<file path="config.mk">
export PLATFORM = ihp-sg13g2
export DESIGN_NAME = multicycle_ctrl
export DESIGN_NICKNAME = d
export VERILOG_FILES = /design/src/rtl/mc_pkg.sv /design/src/rtl/mc_decode.sv /design/src/rtl/multicycle_ctrl.sv
export SDC_FILE = /design/constraint.sdc
export NUM_CORES = 1
export LEC_CHECK = 0
export BUFFER_PORTS_ARGS = -buffer_cell sg13g2_buf_4
export CAP_MARGIN = 5
export CELL_PAD_IN_SITES_DETAIL_PLACEMENT = 1
export CELL_PAD_IN_SITES_GLOBAL_PLACEMENT = 2
export CORE_ASPECT_RATIO = 1.5
export CORE_UTILIZATION = 29
export DETAILED_ROUTE_END_ITERATION = 10
export PLACE_DENSITY = 0.74
export SYNTH_ARGS = -nofsm -noshare
export SYNTH_HDL_FRONTEND = slang
export SYNTH_SLANG_ARGS = --single-unit
</file>
<file path="constraint.sdc">
create_clock -name clk -period 1.43 [get_ports clk]
set_clock_uncertainty 0.1 [all_clocks]
set_input_delay 0 -clock clk [delete_from_list [all_inputs] [get_ports clk]]
set_output_delay 0 -clock clk [all_outputs]
set_load 0.01 [all_outputs]
</file>
<file path="src/rtl/mc_pkg.sv">
// Shared encodings for the multi-cycle MIPS control path: FSM states, instruction
// classes, datapath select codes and opcode/funct constants.
package mc_pkg;

  typedef enum logic [2:0] {
    S_FETCH  = 3'd0,
    S_DECODE = 3'd1,
    S_EXEC   = 3'd2,
    S_MEM    = 3'd3,
    S_WB     = 3'd4,
    S_HALT   = 3'd5,
    S_ERROR  = 3'd6
  } state_t;

  typedef enum logic [3:0] {
    C_NOP, C_ADDU, C_SUBU, C_ORI, C_LUI, C_LW, C_SW, C_BEQ, C_J, C_JAL, C_JR, C_ILL
  } cls_t;

  localparam logic [2:0] ALU_ADD = 3'b000;
  localparam logic [2:0] ALU_SUB = 3'b001;
  localparam logic [2:0] ALU_OR  = 3'b010;
  localparam logic [2:0] ALU_LUI = 3'b011;

  localparam logic [1:0] A3_RD = 2'b00;
  localparam logic [1:0] A3_RT = 2'b01;
  localparam logic [1:0] A3_RA = 2'b10;

  localparam logic [1:0] WD_ALU = 2'b00;
  localparam logic [1:0] WD_DM  = 2'b01;
  localparam logic [1:0] WD_PC  = 2'b10;

  localparam logic [1:0] PC_PLUS4  = 2'b00;
  localparam logic [1:0] PC_BRANCH = 2'b01;
  localparam logic [1:0] PC_JUMP   = 2'b10;
  localparam logic [1:0] PC_REG    = 2'b11;

  localparam logic [5:0] OP_RTYPE = 6'h00;
  localparam logic [5:0] OP_J     = 6'h02;
  localparam logic [5:0] OP_JAL   = 6'h03;
  localparam logic [5:0] OP_BEQ   = 6'h04;
  localparam logic [5:0] OP_ORI   = 6'h0D;
  localparam logic [5:0] OP_LUI   = 6'h0F;
  localparam logic [5:0] OP_LW    = 6'h23;
  localparam logic [5:0] OP_SW    = 6'h2B;

  localparam logic [5:0] FN_JR   = 6'h08;
  localparam logic [5:0] FN_ADDU = 6'h21;
  localparam logic [5:0] FN_SUBU = 6'h23;

endpackage

</file>
<file path="src/rtl/mc_decode.sv">
// Combinational instruction classifier: maps IR contents to an instruction class
// plus the static ALU/extender/write-back selects that class needs.
module mc_decode
  import mc_pkg::*;
(
  input  logic [31:0] instr,
  output cls_t        cls,
  output logic [2:0]  alu_op,
  output logic        alu_src_b,
  output logic        ext_op,
  output logic [1:0]  a3_sel,
  output logic [1:0]  wd_sel
);

  logic [5:0] w_op;
  logic [5:0] w_fn;

  assign w_op = instr[31:26];
  assign w_fn = instr[5:0];

  always_comb begin
    cls       = C_ILL;
    alu_op    = ALU_ADD;
    alu_src_b = 1'b0;
    ext_op    = 1'b0;
    a3_sel    = A3_RD;
    wd_sel    = WD_ALU;
    case (w_op)
      OP_RTYPE: begin
        if (instr == 32'd0) begin
          cls = C_NOP;
        end else begin
          case (w_fn)
            FN_ADDU: cls = C_ADDU;
            FN_SUBU: begin cls = C_SUBU; alu_op = ALU_SUB; end
            FN_JR:   cls = C_JR;
            default: cls = C_ILL;
          endcase
        end
      end
      OP_ORI: begin
        cls = C_ORI; alu_op = ALU_OR; alu_src_b = 1'b1; a3_sel = A3_RT;
      end
      OP_LUI: begin
        cls = C_LUI; alu_op = ALU_LUI; alu_src_b = 1'b1; a3_sel = A3_RT;
      end
      OP_LW: begin
        cls = C_LW; alu_src_b = 1'b1; ext_op = 1'b1; a3_sel = A3_RT; wd_sel = WD_DM;
      end
      OP_SW: begin
        cls = C_SW; alu_src_b = 1'b1; ext_op = 1'b1;
      end
      OP_BEQ:  begin cls = C_BEQ; alu_op = ALU_SUB; end
      OP_J:    cls = C_J;
      OP_JAL:  cls = C_JAL;
      default: cls = C_ILL;
    endcase
  end

endmodule

</file>
<file path="src/rtl/multicycle_ctrl.sv">
// Multi-cycle control FSM: FETCH/DECODE/EXEC/MEM/WB sequencing with memory handshake
// timeout, illegal-opcode policy and a retired-instruction counter.
module multicycle_ctrl
  import mc_pkg::*;
#(
  parameter int TIMEOUT      = 16,
  parameter bit ILLEGAL_HALT = 1'b1,
  parameter int CNT_W        = 32
) (
  input  logic             clk,
  input  logic             reset,
  input  logic [31:0]      instr,
  input  logic             equ,
  input  logic             imem_ack,
  input  logic             dmem_ack,
  output logic             imem_req,
  output logic             dmem_req,
  output logic             dmem_we,
  output logic             ir_we,
  output logic             pc_we,
  output logic [1:0]       pc_src,
  output logic [2:0]       alu_op,
  output logic             alu_src_b,
  output logic             ext_op,
  output logic [1:0]       a3_sel,
  output logic [1:0]       wd_sel,
  output logic             reg_we,
  output logic [2:0]       state,
  output logic             halted,
  output logic             err,
  output logic [CNT_W-1:0] retired
);

  localparam int WAIT_W = $clog2(TIMEOUT + 1);

  state_t            r_state;
  logic [WAIT_W-1:0] r_wait;
  logic [CNT_W-1:0]  r_retired;

  cls_t       w_cls;
  logic [2:0] w_alu_op;
  logic       w_alu_src_b;
  logic       w_ext_op;
  logic [1:0] w_a3_sel;
  logic [1:0] w_wd_sel;
  logic       w_timeout;

  mc_decode u_decode (
    .instr     (instr),
    .cls       (w_cls),
    .alu_op    (w_alu_op),
    .alu_src_b (w_alu_src_b),
    .ext_op    (w_ext_op),
    .a3_sel    (w_a3_sel),
    .wd_sel    (w_wd_sel)
  );

  // The current waiting cycle is the last one allowed; an ack in it still wins.
  assign w_timeout = (r_wait == WAIT_W'(TIMEOUT - 1));

  always_ff @(posedge clk or posedge reset) begin
    if (reset) begin
      r_state   <= S_FETCH;
      r_wait    <= '0;
      r_retired <= '0;
    end else begin
      case (r_state)
        S_FETCH: begin
          if (imem_ack) begin
            r_state <= S_DECODE;
            r_wait  <= '0;
          end else if (w_timeout) begin
            r_state <= S_ERROR;
            r_wait  <= '0;
          end else begin
            r_wait <= r_wait + 1'b1;
          end
        end
        S_DECODE: begin
          case (w_cls)
            C_NOP, C_J, C_JAL, C_JR: begin
              r_state   <= S_FETCH;
              r_retired <= r_retired + 1'b1;
            end
            C_ILL:   r_state <= ILLEGAL_HALT ? S_HALT : S_FETCH;
            default: r_state <= S_EXEC;
          endcase
        end
        S_EXEC: begin
          case (w_cls)
            C_LW, C_SW: r_state <= S_MEM;
            C_BEQ: begin
              r_state   <= S_FETCH;
              r_retired <= r_retired + 1'b1;
            end
            default: r_state <= S_WB;
          endcase
        end
        S_MEM: begin
          if (dmem_ack) begin
            r_wait <= '0;
            if (w_cls == C_SW) begin
              r_state   <= S_FETCH;
              r_retired <= r_retired + 1'b1;
            end else begin
              r_state <= S_WB;
            end
          end else if (w_timeout) begin
            r_state <= S_ERROR;
            r_wait  <= '0;
          end else begin
            r_wait <= r_wait + 1'b1;
          end
        end
        S_WB: begin
          r_state   <= S_FETCH;
          r_retired <= r_retired + 1'b1;
        end
        default: r_state <= r_state;
      endcase
    end
  end

  // Outputs decode from state+instr (plus the handshakes); reset silences them at once.
  always_comb begin
    imem_req  = 1'b0;
    dmem_req  = 1'b0;
    dmem_we   = 1'b0;
    ir_we     = 1'b0;
    pc_we     = 1'b0;
    pc_src    = PC_PLUS4;
    alu_op    = ALU_ADD;
    alu_src_b = 1'b0;
    ext_op    = 1'b0;
    a3_sel    = A3_RD;
    wd_sel    = WD_ALU;
    reg_we    = 1'b0;
    if (!reset) begin
      case (r_state)
        S_FETCH: begin
          imem_req = 1'b1;
          ir_we    = imem_ack;
          pc_we    = imem_ack;
        end
        S_DECODE: begin
          case (w_cls)
            C_J:   begin pc_we = 1'b1; pc_src = PC_JUMP; end
            C_JAL: begin
              pc_we = 1'b1; pc_src = PC_JUMP;
              reg_we = 1'b1; a3_sel = A3_RA; wd_sel = WD_PC;
            end
            C_JR:  begin pc_we = 1'b1; pc_src = PC_REG; end
            default: ;
          endcase
        end
        S_EXEC, S_MEM: begin
          alu_op    = w_alu_op;
          alu_src_b = w_alu_src_b;
          ext_op    = w_ext_op;
          if (r_state == S_EXEC && w_cls == C_BEQ) begin
            pc_we  = equ;
            pc_src = PC_BRANCH;
          end
          if (r_state == S_MEM) begin
            dmem_req = 1'b1;
            dmem_we  = (w_cls == C_SW);
          end
        end
        S_WB: begin
          reg_we = 1'b1;
          a3_sel = w_a3_sel;
          wd_sel = w_wd_sel;
        end
        default: ;
      endcase
    end
  end

  assign state   = r_state;
  assign halted  = (r_state == S_HALT);
  assign err     = (r_state == S_ERROR);
  assign retired = r_retired;

endmodule
</file>
After elaboration in Yosys (flattened, before gate mapping)
Cells that the tools add are included.
- output and inout port bits: 54
- input port bits: 37
- register bits: 40
- word-level logic and storage cells: 108
- multiplexer cells: 58
- eq/ne operators: 28
- reductions and logical operators: 17
- add/subtract/negate cells: 2
- operators with widths (cell ; number):
    $mux W32 ; 4
    $pmux W32 S4 ; 1
    $add A32 B1 Y32 const B ; 1
    $logic_not A32 Y1 ; 1
    $pmux W4 S8 ; 1
    $mux W1 ; 25
    $eq A6 B6 Y1 const B ; 4
    $mux W3 ; 7
    $eq A6 B4 Y1 const B ; 3
    $eq A4 B4 Y1 const B ; 4
    $pmux W2 S2 ; 4
    $mux W5 ; 3
    $pmux W3 S5 ; 1
    $eq A4 B3 Y1 const B ; 3
    $eq A6 B2 Y1 const B ; 2
    $pmux W3 S2 ; 2
    $pmux W3 S4 ; 1
    $pmux W4 S3 ; 1
    $pmux W5 S2 ; 1
    $eq A3 B3 Y1 const B ; 3
    $mux W2 ; 4
    $reduce_or A2 Y1 ; 4
    $reduce_or A4 Y1 ; 2
    $eq A3 B2 Y1 const B ; 2
    other kinds (18) ; 21

Longest topological paths before layout
Gate-level depths: netlist of run 1.
- depth in word-level cells: 9
- depth in mapped cells: 9
- depth with buffers taken out: 6

By module
From an unflattened synthesis of run 1, not the netlist that was laid out.
- cells, all modules: 294
- area, all modules: 4515.9 um2
- by module, submodules not included (module ; area an instance (um2) ; cells an instance ; sequential area each (um2) ; instances):
    multicycle_ctrl ; 3938.9 ; 238 ; 1959.6 ; 1
    mc_decode ; 577.0 ; 56 ; 0.0 ; 1

Least setup slack after synthesis of run 1
Ideal clock, no wire load.
- path kind: reg2reg
- start: register r_retired[4], in the netlist retired[4]
- end: register r_retired[31], in the netlist retired[31]
- slack: -17 ps
- library setup time: 124 ps
- data required time: 1206 ps
- period minus slack after synthesis: 1447 ps
- buffers on the path: 1
- data arrival time: 1223 ps
- stages on the path, launching flop included: 8
- cells stage by stage: dfrbpq_1 -> nand4_1 -> nor2_1 -> nand4_1 -> or3_1 -> buf_4 -> nor4_2 -> xor2_1
- cells in the longest elaborated chain, start to end: 4
- elaborated cells on any way between the ends: 6
- classes of those cells: add/sub: 1; mux: 5
- RTL lines (what ; RTL line ; RTL):
    start, declared ; multicycle_ctrl.sv:38 ; logic [CNT_W-1:0] r_retired;
    start signal, assigned ; multicycle_ctrl.sv:83 ; r_retired <= r_retired + 1'b1;
    start signal, assigned ; multicycle_ctrl.sv:94 ; r_retired <= r_retired + 1'b1;
    start signal, assigned ; multicycle_ctrl.sv:104 ; r_retired <= r_retired + 1'b1;
    $add A32 B1 Y32 (*) ; - ;
    $mux W32 ; multicycle_ctrl.sv:102 ; if (w_cls == C_SW) begin
    $mux W32 ; multicycle_ctrl.sv:100 ; if (dmem_ack) begin
    $pmux W32 S4 (*) ; multicycle_ctrl.sv:67 ; case (r_state)
Every way passes the cells marked *; elsewhere a longest branch is shown, timed or not. The select of a mux whose other input is x is not followed.
A chain may end at the register's enable or synchronous reset.

Worst setup path after layout of run 1
- start: register r_retired[4], in the netlist retired[4]
- end: register r_retired[30], in the netlist retired[30]
The elaborated chain is that of the path after synthesis.

==> impl_metrics.env, run 1 <==
export IMPL_status="finished, violations left"
export IMPL_violations="negative setup slack"
export IMPL_rrSetupSlack_ps=-90
export IMPL_path_max_fanout=4
export IMPL_power_frac_clock_pct=26.2
export IMPL_ys_ff_latch=40
export IMPL_timing_fmax_mhz=656
export IMPL_start_util_pct=29.7
export IMPL_vdd_drop_max_mv=5.20
export IMPL_post_route_period_util_pct=107
export IMPL_port_buffers=89
export IMPL_crit_path_start="retired[4]$_DFFE_PP0P_"
export IMPL_cts_tree="done"
export IMPL_vias_per_cell=5.72
export IMPL_cts_root_buf="buf_8"
export IMPL_drv_slew=0
export IMPL_area_delta_synth_final_pct=54.3
export IMPL_period_needed_ps=1520
export IMPL_ant_nets=0
export IMPL_syn_nets=333
export IMPL_arrival_ps=1470
export IMPL_swShare_pct=19.8
export IMPL_grt_remaining_overflow=0
export IMPL_clkTransAtPathRegs_ps=30
export IMPL_fin_nets=520
export IMPL_crit_path_end_kind="register"
export IMPL_dp_hpwl_mm=10.4
export IMPL_die_h_um=189
export IMPL_place_area_um2=6330
export IMPL_die_w_um=137
export IMPL_ios=91
export IMPL_grt_pass1_wl_mm=19.8
export IMPL_postSynthCellCount=296
export IMPL_worstMarginPinSlew_ps=318
export IMPL_rsz0062_at_grt="true"
export IMPL_post_route_util_pct=45.8
export IMPL_firstDrtPassIters=4
export IMPL_cts_max_path_buffers=2
export IMPL_grt_total_usage_pct=6.71
export IMPL_place_gp_congestion=0.559
export IMPL_drt_iter0_markers=107
export IMPL_p_leak_nw=518
export IMPL_core_um2=15400
export IMPL_drive_above_1_share_pct=34.3
export IMPL_clock_latency_ps=170
export IMPL_antenna_found_initial=0
export IMPL_synth_area_um2=4570
export IMPL_antenna_cells=0
export IMPL_rows=40
export IMPL_drt_wirelength_per_cell_um=27.4
export IMPL_drc=0
export IMPL_worstHoldStart="imem_ack"
export IMPL_worstPathRequired_ps=1380
export IMPL_synth_distinct_cells=31
export IMPL_ys_warn_count=1
export IMPL_htree_levels=3
export IMPL_comb_power_share_pct=16.1
export IMPL_reg2reg_from="retired[4]$_DFFE_PP0P_"
export IMPL_syn_area_per_cell_um2=15.4
export IMPL_grt_max_degree=9
export IMPL_drt_total_wl_mm=13.2
export IMPL_hold_path_class="in -> reg"
export IMPL_hold_buffers=0
export IMPL_cts_made_buffers=9
export IMPL_yosysSeqAreaShare_pct=42.9
export IMPL_pwr_density_cell_nw_per_um2=409
export IMPL_die_area_um2=25900
export IMPL_maxCapViolCount=0
export IMPL_grt_pass1_vias=2926
export IMPL_vias=2750
export IMPL_setup_slack_ps=-94.1
export IMPL_fin_area_um2=7040
export IMPL_intPower_w=0.00231
export IMPL_worstSetupPathType="reg -> reg"
export IMPL_hold_violations=0
export IMPL_setup_violations=21
export IMPL_clkSinkCount=40
export IMPL_drv_fanout=0
export IMPL_switching_power_w=0.000569
export IMPL_seq_power_share_pct=57.8
export IMPL_cp_start_kind="register"
export IMPL_well_tap_count=0
export IMPL_slew_headroom_pct=87.3
## area by class of cell
type / instances / area [um^2]
fill: 1109 / 8340
multi-input combinational: 223 / 2590
timing repair buffer: 190 / 2170
sequential: 40 / 1970
clock buffer: 9 / 212
inverter: 18 / 98.0
tie: 1 / 7.26
## synthesized netlist by cell type
library cell  number  share of area (%)
dfrbpq_1          40                 43
nor2_1            27                4.3
nor4_1            22                5.2
xnor2_1           21                6.7
nor3_1            19                3.8
inv_1             18                2.1
nand2_1           18                2.9
xor2_1            17                5.4
nand3_1           16                3.2
nand4_1           12                2.9
and2_1            11                2.2
a21oi_1           10                2.0
o21ai_1            9                1.8
buf_1              8                1.3
nor4_2             7                3.3
a22oi_1            5                1.2
nor2b_1            5               0.99
nand2b_1           4               0.79
or2_1              4               0.79
a21o_1             3               0.83
a221oi_1           3               0.95
buf_2              3               0.60
buf_4              3               0.95
or3_1              3               0.83
nand3b_1           2               0.56
and3_1             1               0.28
and4_1             1               0.32
nand2_2            1               0.24
nor2_2             1               0.24
or4_1              1               0.32
tielo              1               0.16
## path summary, 6_finish.rpt
path / end / cells after the start
max in group asynchronous: retired[18]$_DFFE_PP0P_ / 3
hold / removal: state[0]$_DFFE_PP0P_ / 4
setup / recovery: retired[30]$_DFFE_PP0P_ / 8
hold reg to reg: r_wait[4]$_DFFE_PP0P_ / 2
min in group asynchronous: retired[14]$_DFFE_PP0P_ / 3
setup reg to reg: retired[30]$_DFFE_PP0P_ / 8
## power by group through the flow
stage                     logic, W  clock network, W  registers (W)
after floorplan           0.000170                 0        0.00169
after global placement    0.000446                 0        0.00168
after detailed placement  0.000454                 0        0.00168
after CTS                 0.000460          0.000765        0.00167
after global routing      0.000509          0.000814        0.00167
final                     0.000462          0.000753        0.00167
## cells by family (layout without fill, tap and decap cells)
logic type	Yosys count	in the layout	synth area share [%]
AND/OR/NAND/NOR	155	155	33.1
flip-flops	40	40	42.9
XOR/XNOR	38	38	12.1
buffers and inverters	32	217	4.97
AO/OA/AOI/OAI	30	30	6.75
other	1	1	0.159
## flip-flops by register name, indices dropped and copies added, names as in the netlist
register  flops
r_wait        5
retired      32
state         3
## repair_timing
item,CTS,global route
setup buffers,20,11
endpoints found under the setup margin,23,42
resized for setup,15,31
hold endpoints to repair,0,0
pin swaps,10,31
## cell usage in the layout (no fill, tap or decap), types with 4 or more instances in the layout
| cell | instances |
|---|---|
| nor3_1 | 13 |
| a21oi_1 | 10 |
| nor2_2 | 9 |
| xnor2_1 | 21 |
| buf_2 | 15 |
| xor2_1 | 17 |
| o21ai_1 | 9 |
| nand3_1 | 16 |
| nor4_2 | 20 |
| nor4_1 | 9 |
| nand2_1 | 18 |
| dfrbpq_1 | 37 |
| buf_8 | 13 |
| nand4_1 | 12 |
| nor3_2 | 6 |
| or2_1 | 4 |
| nor2b_1 | 4 |
| and2_1 | 11 |
| buf_4 | 96 |
| buf_1 | 75 |
| inv_1 | 18 |
| nand2b_1 | 4 |
| a22oi_1 | 5 |
| nor2_1 | 19 |
## stage by stage
step	hold WS, ps	std cells	setup TNS [ps]	setup slack [ps]	power [W]
2_1_floorplan	-22.3	296	0	8.38	0.00186
3_3_place_gp	131	444	-518	-65.6	0.00212
3_5_place_dp	134	444	-830	-90.7	0.00213
4_1_cts	101	473	-30.7	-16.8	0.00289
5_1_grt	130	481	-3140	-203	0.00300
6_report	104	481	-979	-94.1	0.00288
## worst max-delay path, stage by stage, from the launching register on
cell and delay, ps:
dfrbpq_1 180, nand4_1 160, nor2_2 90, buf_1 90, nand4_1 160, or3_2 260
buf_8 100, nor4_2 130, xor2_1 120
## per-layer routing
metal | wire length, um | GRT usage, % | up-vias | part of all wire, %
Metal5 | 0 | 0 | - | 0
Metal3 | 5320 | 9.53 | 32 | 40
Metal1 | - | - | 1450 | -
Metal2 | 7700 | 18.4 | 1268 | 58
Metal4 | 173 | 0 | 0 | 1.3
Note: power is estimated with default switching activity, not from simulation.
==> inputs of run 2 (changes only) <==
Settings changed: BUFFER_PORTS_ARGS -buffer_cell sg13g2_buf_4 to default, CAP_MARGIN 5 to 15, CORE_UTILIZATION 29 to 33, DONT_BUFFER_PORTS from default to 1, PLACE_DENSITY 0.74 to 0.7.
==> impl_metrics.env, run 2 (same netlist as run 1, synthesis figures left out) <==
export IMPL_status="complete, no violations"
export IMPL_use_metal2_pct=20.0
export IMPL_reg2reg_from="retired[13]$_DFFE_PP0P_"
export IMPL_drt_total_wl_mm=11.4
export IMPL_cts_max_path_buffers=2
export IMPL_setup_slack_ps=5.75
export IMPL_grt_pass1_wl_mm=17.4
export IMPL_start_util_pct=34.2
export IMPL_rsz0062_at_grt="true"
export IMPL_worstHoldStart="dmem_ack"
export IMPL_grt_max_degree=10
export IMPL_vdd_drop_max_mv=10.2
export IMPL_holdPathEnd="state[1]$_DFFE_PP0P_"
export IMPL_cts_root_buf="buf_8"
export IMPL_grt_remaining_overflow=0
export IMPL_p_leak_nw=471
export IMPL_cts_tree="done"
export IMPL_vias=2392
export IMPL_final_common_cell="buf_1"
export IMPL_hold_violations=0
export IMPL_seq_area_um2=1970
export IMPL_ios=91
export IMPL_fin_setup_tns_ps=0
export IMPL_crit_path_end_kind="register"
export IMPL_area_delta_synth_final_pct=21.4
export IMPL_drt_wirelength_per_cell_um=30.4
export IMPL_well_tap_count=0
export IMPL_fin_nets=414
export IMPL_place_gp_congestion=0.531
export IMPL_fin_cells=375
export IMPL_whs_ps=12.5
export IMPL_largest_register_ffs=32
export IMPL_metal3_usage_pct=8.66
export IMPL_dpl_cell_count=356
export IMPL_final_cell_mix="buf_1, dfrbpq_1, nor2_1"
export IMPL_ant_nets=0
export IMPL_drc=0
export IMPL_die_area_um2=23500
export IMPL_clock_latency_ps=170
export IMPL_grt_use_metal4_pct=0
export IMPL_place_area_um2=5020
export IMPL_drive_above_1_share_pct=16.3
export IMPL_grt_total_usage_pct=6.74
export IMPL_cp_start_kind="register"
export IMPL_worstSetupPathType="reg -> reg"
export IMPL_maxCapViolCount=0
export IMPL_rrSetupSlack_ps=6
export IMPL_pwr_density_cell_nw_per_um2=490
export IMPL_worstPathRequired_ps=1380
export IMPL_htree_levels=3
export IMPL_slew_headroom_pct=87.1
export IMPL_fin_area_um2=5540
export IMPL_rr_worst_depth=7
export IMPL_grt_busiest_layer="Metal2"
export IMPL_multi_input_area_um2=2550
export IMPL_period_needed_ps=1420
export IMPL_worstMarginPinSlew_ps=323
export IMPL_hold_depth=5
export IMPL_dp_slack_ps=-23.1
export IMPL_core_um2=13400
export IMPL_grt_pass1_vias=2478
export IMPL_path_max_fanout=8
export IMPL_arrival_ps=1370
export IMPL_clkTransAtPathRegs_ps=30
export IMPL_die_w_um=131
export IMPL_vias_per_cell=6.38
export IMPL_die_h_um=179
export IMPL_clkSinkCount=40
export IMPL_drv_slew=0
export IMPL_drt_iter0_markers=134
export IMPL_dp_hpwl_mm=9.28
export IMPL_firstDrtPassIters=4
export IMPL_antenna_cells=0
export IMPL_post_route_period_util_pct=99.6
export IMPL_rows=37
export IMPL_rr_endpoint="retired[31]$_DFFE_PP0P_"
export IMPL_hold_path_class="in -> reg"
export IMPL_cts_made_buffers=9
export IMPL_fill_cells=981
export IMPL_port_buffers=0
export IMPL_setup_violations=0
export IMPL_drv_fanout=0
export IMPL_antenna_found_initial=0
export IMPL_timing_fmax_mhz=702
-- run 2: where the power goes --
part           internal [W]  total, W  switching [W]
Clock              0.000461  0.000742       0.000280
Sequential          0.00162   0.00167      0.0000505
Combinational      0.000120  0.000302       0.000182
-- run 2: worst max path at each step --
stage | from | endpoint | slack (ps)
4_1_cts | state[0]$_DFFE_PP0P_ | retired[6]$_DFFE_PP0P_ | 4
3_3_place_gp | instr[12] | retired[22]$_DFFE_PP0P_ | 30
3_5_place_dp | instr[12] | retired[6]$_DFFE_PP0P_ | -20
5_1_grt | retired[13]$_DFFE_PP0P_ | retired[30]$_DFFE_PP0P_ | -100
6_report | retired[13]$_DFFE_PP0P_ | retired[31]$_DFFE_PP0P_ | 6
2_1_floorplan | retired[4]$_DFFE_PP0P_ | retired[31]$_DFFE_PP0P_ | 8
-- run 2: repair_timing --
action,in CTS,in global routing
setup endpoints to repair,4,44
gates resized for setup,2,35
hold buffers,1,0
pin swaps,0,21
setup buffers,0,9
endpoints found under the hold margin,1,0
-- run 2: worst max-delay path, cell delays in order, from the launching register on --
cell and delay (ps):
dfrbpq_1 190, nand4_1 170, nor4_2 210, nand2_1 100
or3_1 170, buf_8 100, nor4_2 130, xor2_1 130
-- run 2: metal layers --
metal	part of all wire, %	routed length (um)
Metal2	61	6960
Metal5	0	0
Metal3	38	4370
Metal4	0.74	85
-- run 2: cell type report --
class                      count  share of cell area [%]
sequential                    40                    35.5
timing repair buffer          84                    12.8
tie                            1                   0.131
inverter                      18                    1.77
multi-input combinational    223                    46.0
clock buffer                   9                    3.83
-- run 2: stage by stage --
step / util, % / total power, W
after detailed placement: 37.5 / 0.00198
after global routing: 41.5 / 0.00283
final: 41.5 / 0.00272
after floorplan: - / 0.00186
after CTS: 39.4 / 0.00273
after global placement: 37.5 / 0.00197
==> inputs of run 3 (changes only) <==
Settings changed: SETUP_SLACK_MARGIN from default to 0.02.
==> impl_metrics.env, run 3 (same netlist as run 1, synthesis figures left out) <==
export IMPL_drv_fanout=0
export IMPL_well_tap_count=0
export IMPL_rows=37
export IMPL_max_stage_delay_ps=230
export IMPL_path_max_fanout=3
export IMPL_switching_power_w=0.000534
export IMPL_seq_power_share_pct=59.0
export IMPL_vdd_drop_max_mv=6.53
export IMPL_fin_nets=421
export IMPL_worstPathRequired_ps=1380
export IMPL_rr_worst_depth=7
export IMPL_swShare_pct=19.0
export IMPL_worstHoldStart="dmem_ack"
export IMPL_slew_headroom_pct=86.5
export IMPL_power_frac_clock_pct=28.9
export IMPL_die_area_um2=23500
export IMPL_p_leak_nw=464
export IMPL_drt_total_wl_mm=11.6
export IMPL_fin_setup_tns_ps=-8.16
export IMPL_fin_cells=389
export IMPL_violations="negative setup slack"
export IMPL_hold_path_class="in -> reg"
export IMPL_dr_wl_metal4_um=60
export IMPL_firstDrtPassIters=4
export IMPL_worstMarginPinSlew_ps=340
export IMPL_pwr_density_cell_nw_per_um2=493
export IMPL_grt_total_usage_pct=6.95
export IMPL_clkTransAtPathRegs_ps=30
export IMPL_grt_pass1_vias=2497
export IMPL_area_delta_synth_final_pct=24.7
export IMPL_cp_common_cell="nand4_1"
export IMPL_largest_register_ffs=32
export IMPL_reg2reg_from="retired[5]$_DFFE_PP0P_"
export IMPL_htree_levels=3
export IMPL_cts_tree="done"
export IMPL_grt_max_degree=10
export IMPL_final_cell_mix="buf_1, dfrbpq_1, nor2_1"
export IMPL_period_needed_ps=1440
export IMPL_core_um2=13400
export IMPL_setup_violations=1
export IMPL_rrSetupSlack_ps=-8
export IMPL_drc=0
export IMPL_cts_made_buffers=9
export IMPL_drive_above_1_share_pct=16.2
export IMPL_crit_path_end_kind="register"
export IMPL_intPower_w=0.00227
export IMPL_worstSetupPathType="reg -> reg"
export IMPL_arrival_ps=1380
export IMPL_ant_nets=0
export IMPL_maxCapViolCount=0
export IMPL_timing_fmax_mhz=695
export IMPL_die_w_um=131
export IMPL_vias=2391
export IMPL_clkSinkCount=40
export IMPL_start_util_pct=34.2
export IMPL_critPathSlowestCell="or3_1"
export IMPL_antenna_cells=0
export IMPL_grt_pass1_wl_mm=17.8
export IMPL_dp_hpwl_mm=9.49
export IMPL_port_buffers=0
export IMPL_vias_per_cell=6.15
export IMPL_dpl_cell_count=362
export IMPL_cts_root_buf="buf_8"
export IMPL_final_common_cell="buf_1"
export IMPL_hold_violations=0
export IMPL_drt_iter0_markers=78
export IMPL_die_h_um=179
export IMPL_post_route_period_util_pct=101
export IMPL_hold_depth=5
export IMPL_wl_metal3_mm=4.35
export IMPL_rsz0062_at_grt="true"
export IMPL_clock_latency_ps=170
export IMPL_place_gp_congestion=0.522
export IMPL_rr_endpoint="retired[31]$_DFFE_PP0P_"
export IMPL_drt_wirelength_per_cell_um=29.8
export IMPL_setup_slack_ps=-8.16
export IMPL_crit_chain="nand4_1 > nor2_2 > nand4_1 > or3_1 > buf_4 > nor4_2 > xor2_1"
export IMPL_antenna_found_initial=0
export IMPL_status="finished, violations left"
export IMPL_drv_slew=0
export IMPL_grt_remaining_overflow=0
export IMPL_cts_max_path_buffers=2
export IMPL_total_power_w=0.00281
export IMPL_comb_power_share_pct=12.1
export IMPL_ios=91
export IMPL_cp_start_kind="register"
export IMPL_wl_metal2_mm=7.19
export IMPL_holdPathEnd="state[1]$_DFFE_PP0P_"
==> run 3: changes by cell type in the layout (fill, tap and decap cells not counted), sizes merged <==
cell	before	now
buf	92	106
==> run 3: layer usage <==
layer	vias up	global-route usage [%]	part of all wire, %
Metal5	-	0	0
Metal4	0	0	0.52
Metal3	17	8.94	38
Metal2	1118	20.6	62
Metal1	1256	-	-
==> run 3: area by class of cell <==
cell class | instances | area [um^2]
clock buffers | 16 | 263
repair buffers | 91 | 797
inverters | 18 | 98.0
multi-input cells | 223 | 2560
tie cells | 1 | 7.26
fillers | 973 | 7670
flip-flops and latches | 40 | 1970
==> run 3: critical path, delay by kind of cell, from the launching register on <==
| family | cells | cell delay [ps] |
|---|---|---|
| and+or+nand+nor | 5 | 790 |
| DFF | 1 | 180 |
| xor gates and xnor gates | 1 | 130 |
| buffers and inverters | 1 | 110 |
==> run 3: metrics by stage <==
step | cell area [um^2] | hold slack (ps) | worst slack, ps | utilization (%)
6_report | 5690 | 8.48 | -8.16 | 42.6
5_1_grt | 5690 | 45.3 | -109 | 42.6
4_1_cts | 5460 | 8.37 | 14.8 | 40.9
3_5_place_dp | 5050 | 35.7 | -75.1 | 37.8
3_3_place_gp | 5050 | 32.2 | -37.6 | 37.8
2_1_floorplan | 4570 | -22.3 | 23.8 | -
==> run 3: what timing repair did <==
item,in CTS,in global routing
setup buffers,2,8
hold buffers,1,0
endpoints found under the hold margin,1,0
gates resized for setup,14,28
setup endpoints to repair,23,41
pin swaps,4,14
==> run 3: worst max path at each step <==
stage                                         end                    start  slack, ps  cells after the start
after detailed placement  retired[16]$_DFFE_PP0P_     state[0]$_DFFE_PP0P_        -80                      7
final                     retired[31]$_DFFE_PP0P_   retired[5]$_DFFE_PP0P_         -8                      7
after floorplan           retired[31]$_DFFE_PP0P_  retired[12]$_DFFE_PP0P_         20                      7
after CTS                 retired[31]$_DFFE_PP0P_   retired[5]$_DFFE_PP0P_         10                      7
after global placement    retired[16]$_DFFE_PP0P_                instr[30]        -40                      7
after global routing      retired[25]$_DFFE_PP0P_   retired[2]$_DFFE_PP0P_       -110                      8
==> run 3: power groups by stage <==
| stage | Sequential, W | Combinational [W] | Clock (W) |
|---|---|---|---|
| floorplan | 0.00170 | 0.000170 | 0 |
| global placement | 0.00166 | 0.000316 | 0 |
| detailed placement | 0.00167 | 0.000323 | 0 |
| CTS | 0.00165 | 0.000331 | 0.000833 |
| global route | 0.00166 | 0.000380 | 0.000885 |
| finish | 0.00165 | 0.000340 | 0.000811 |
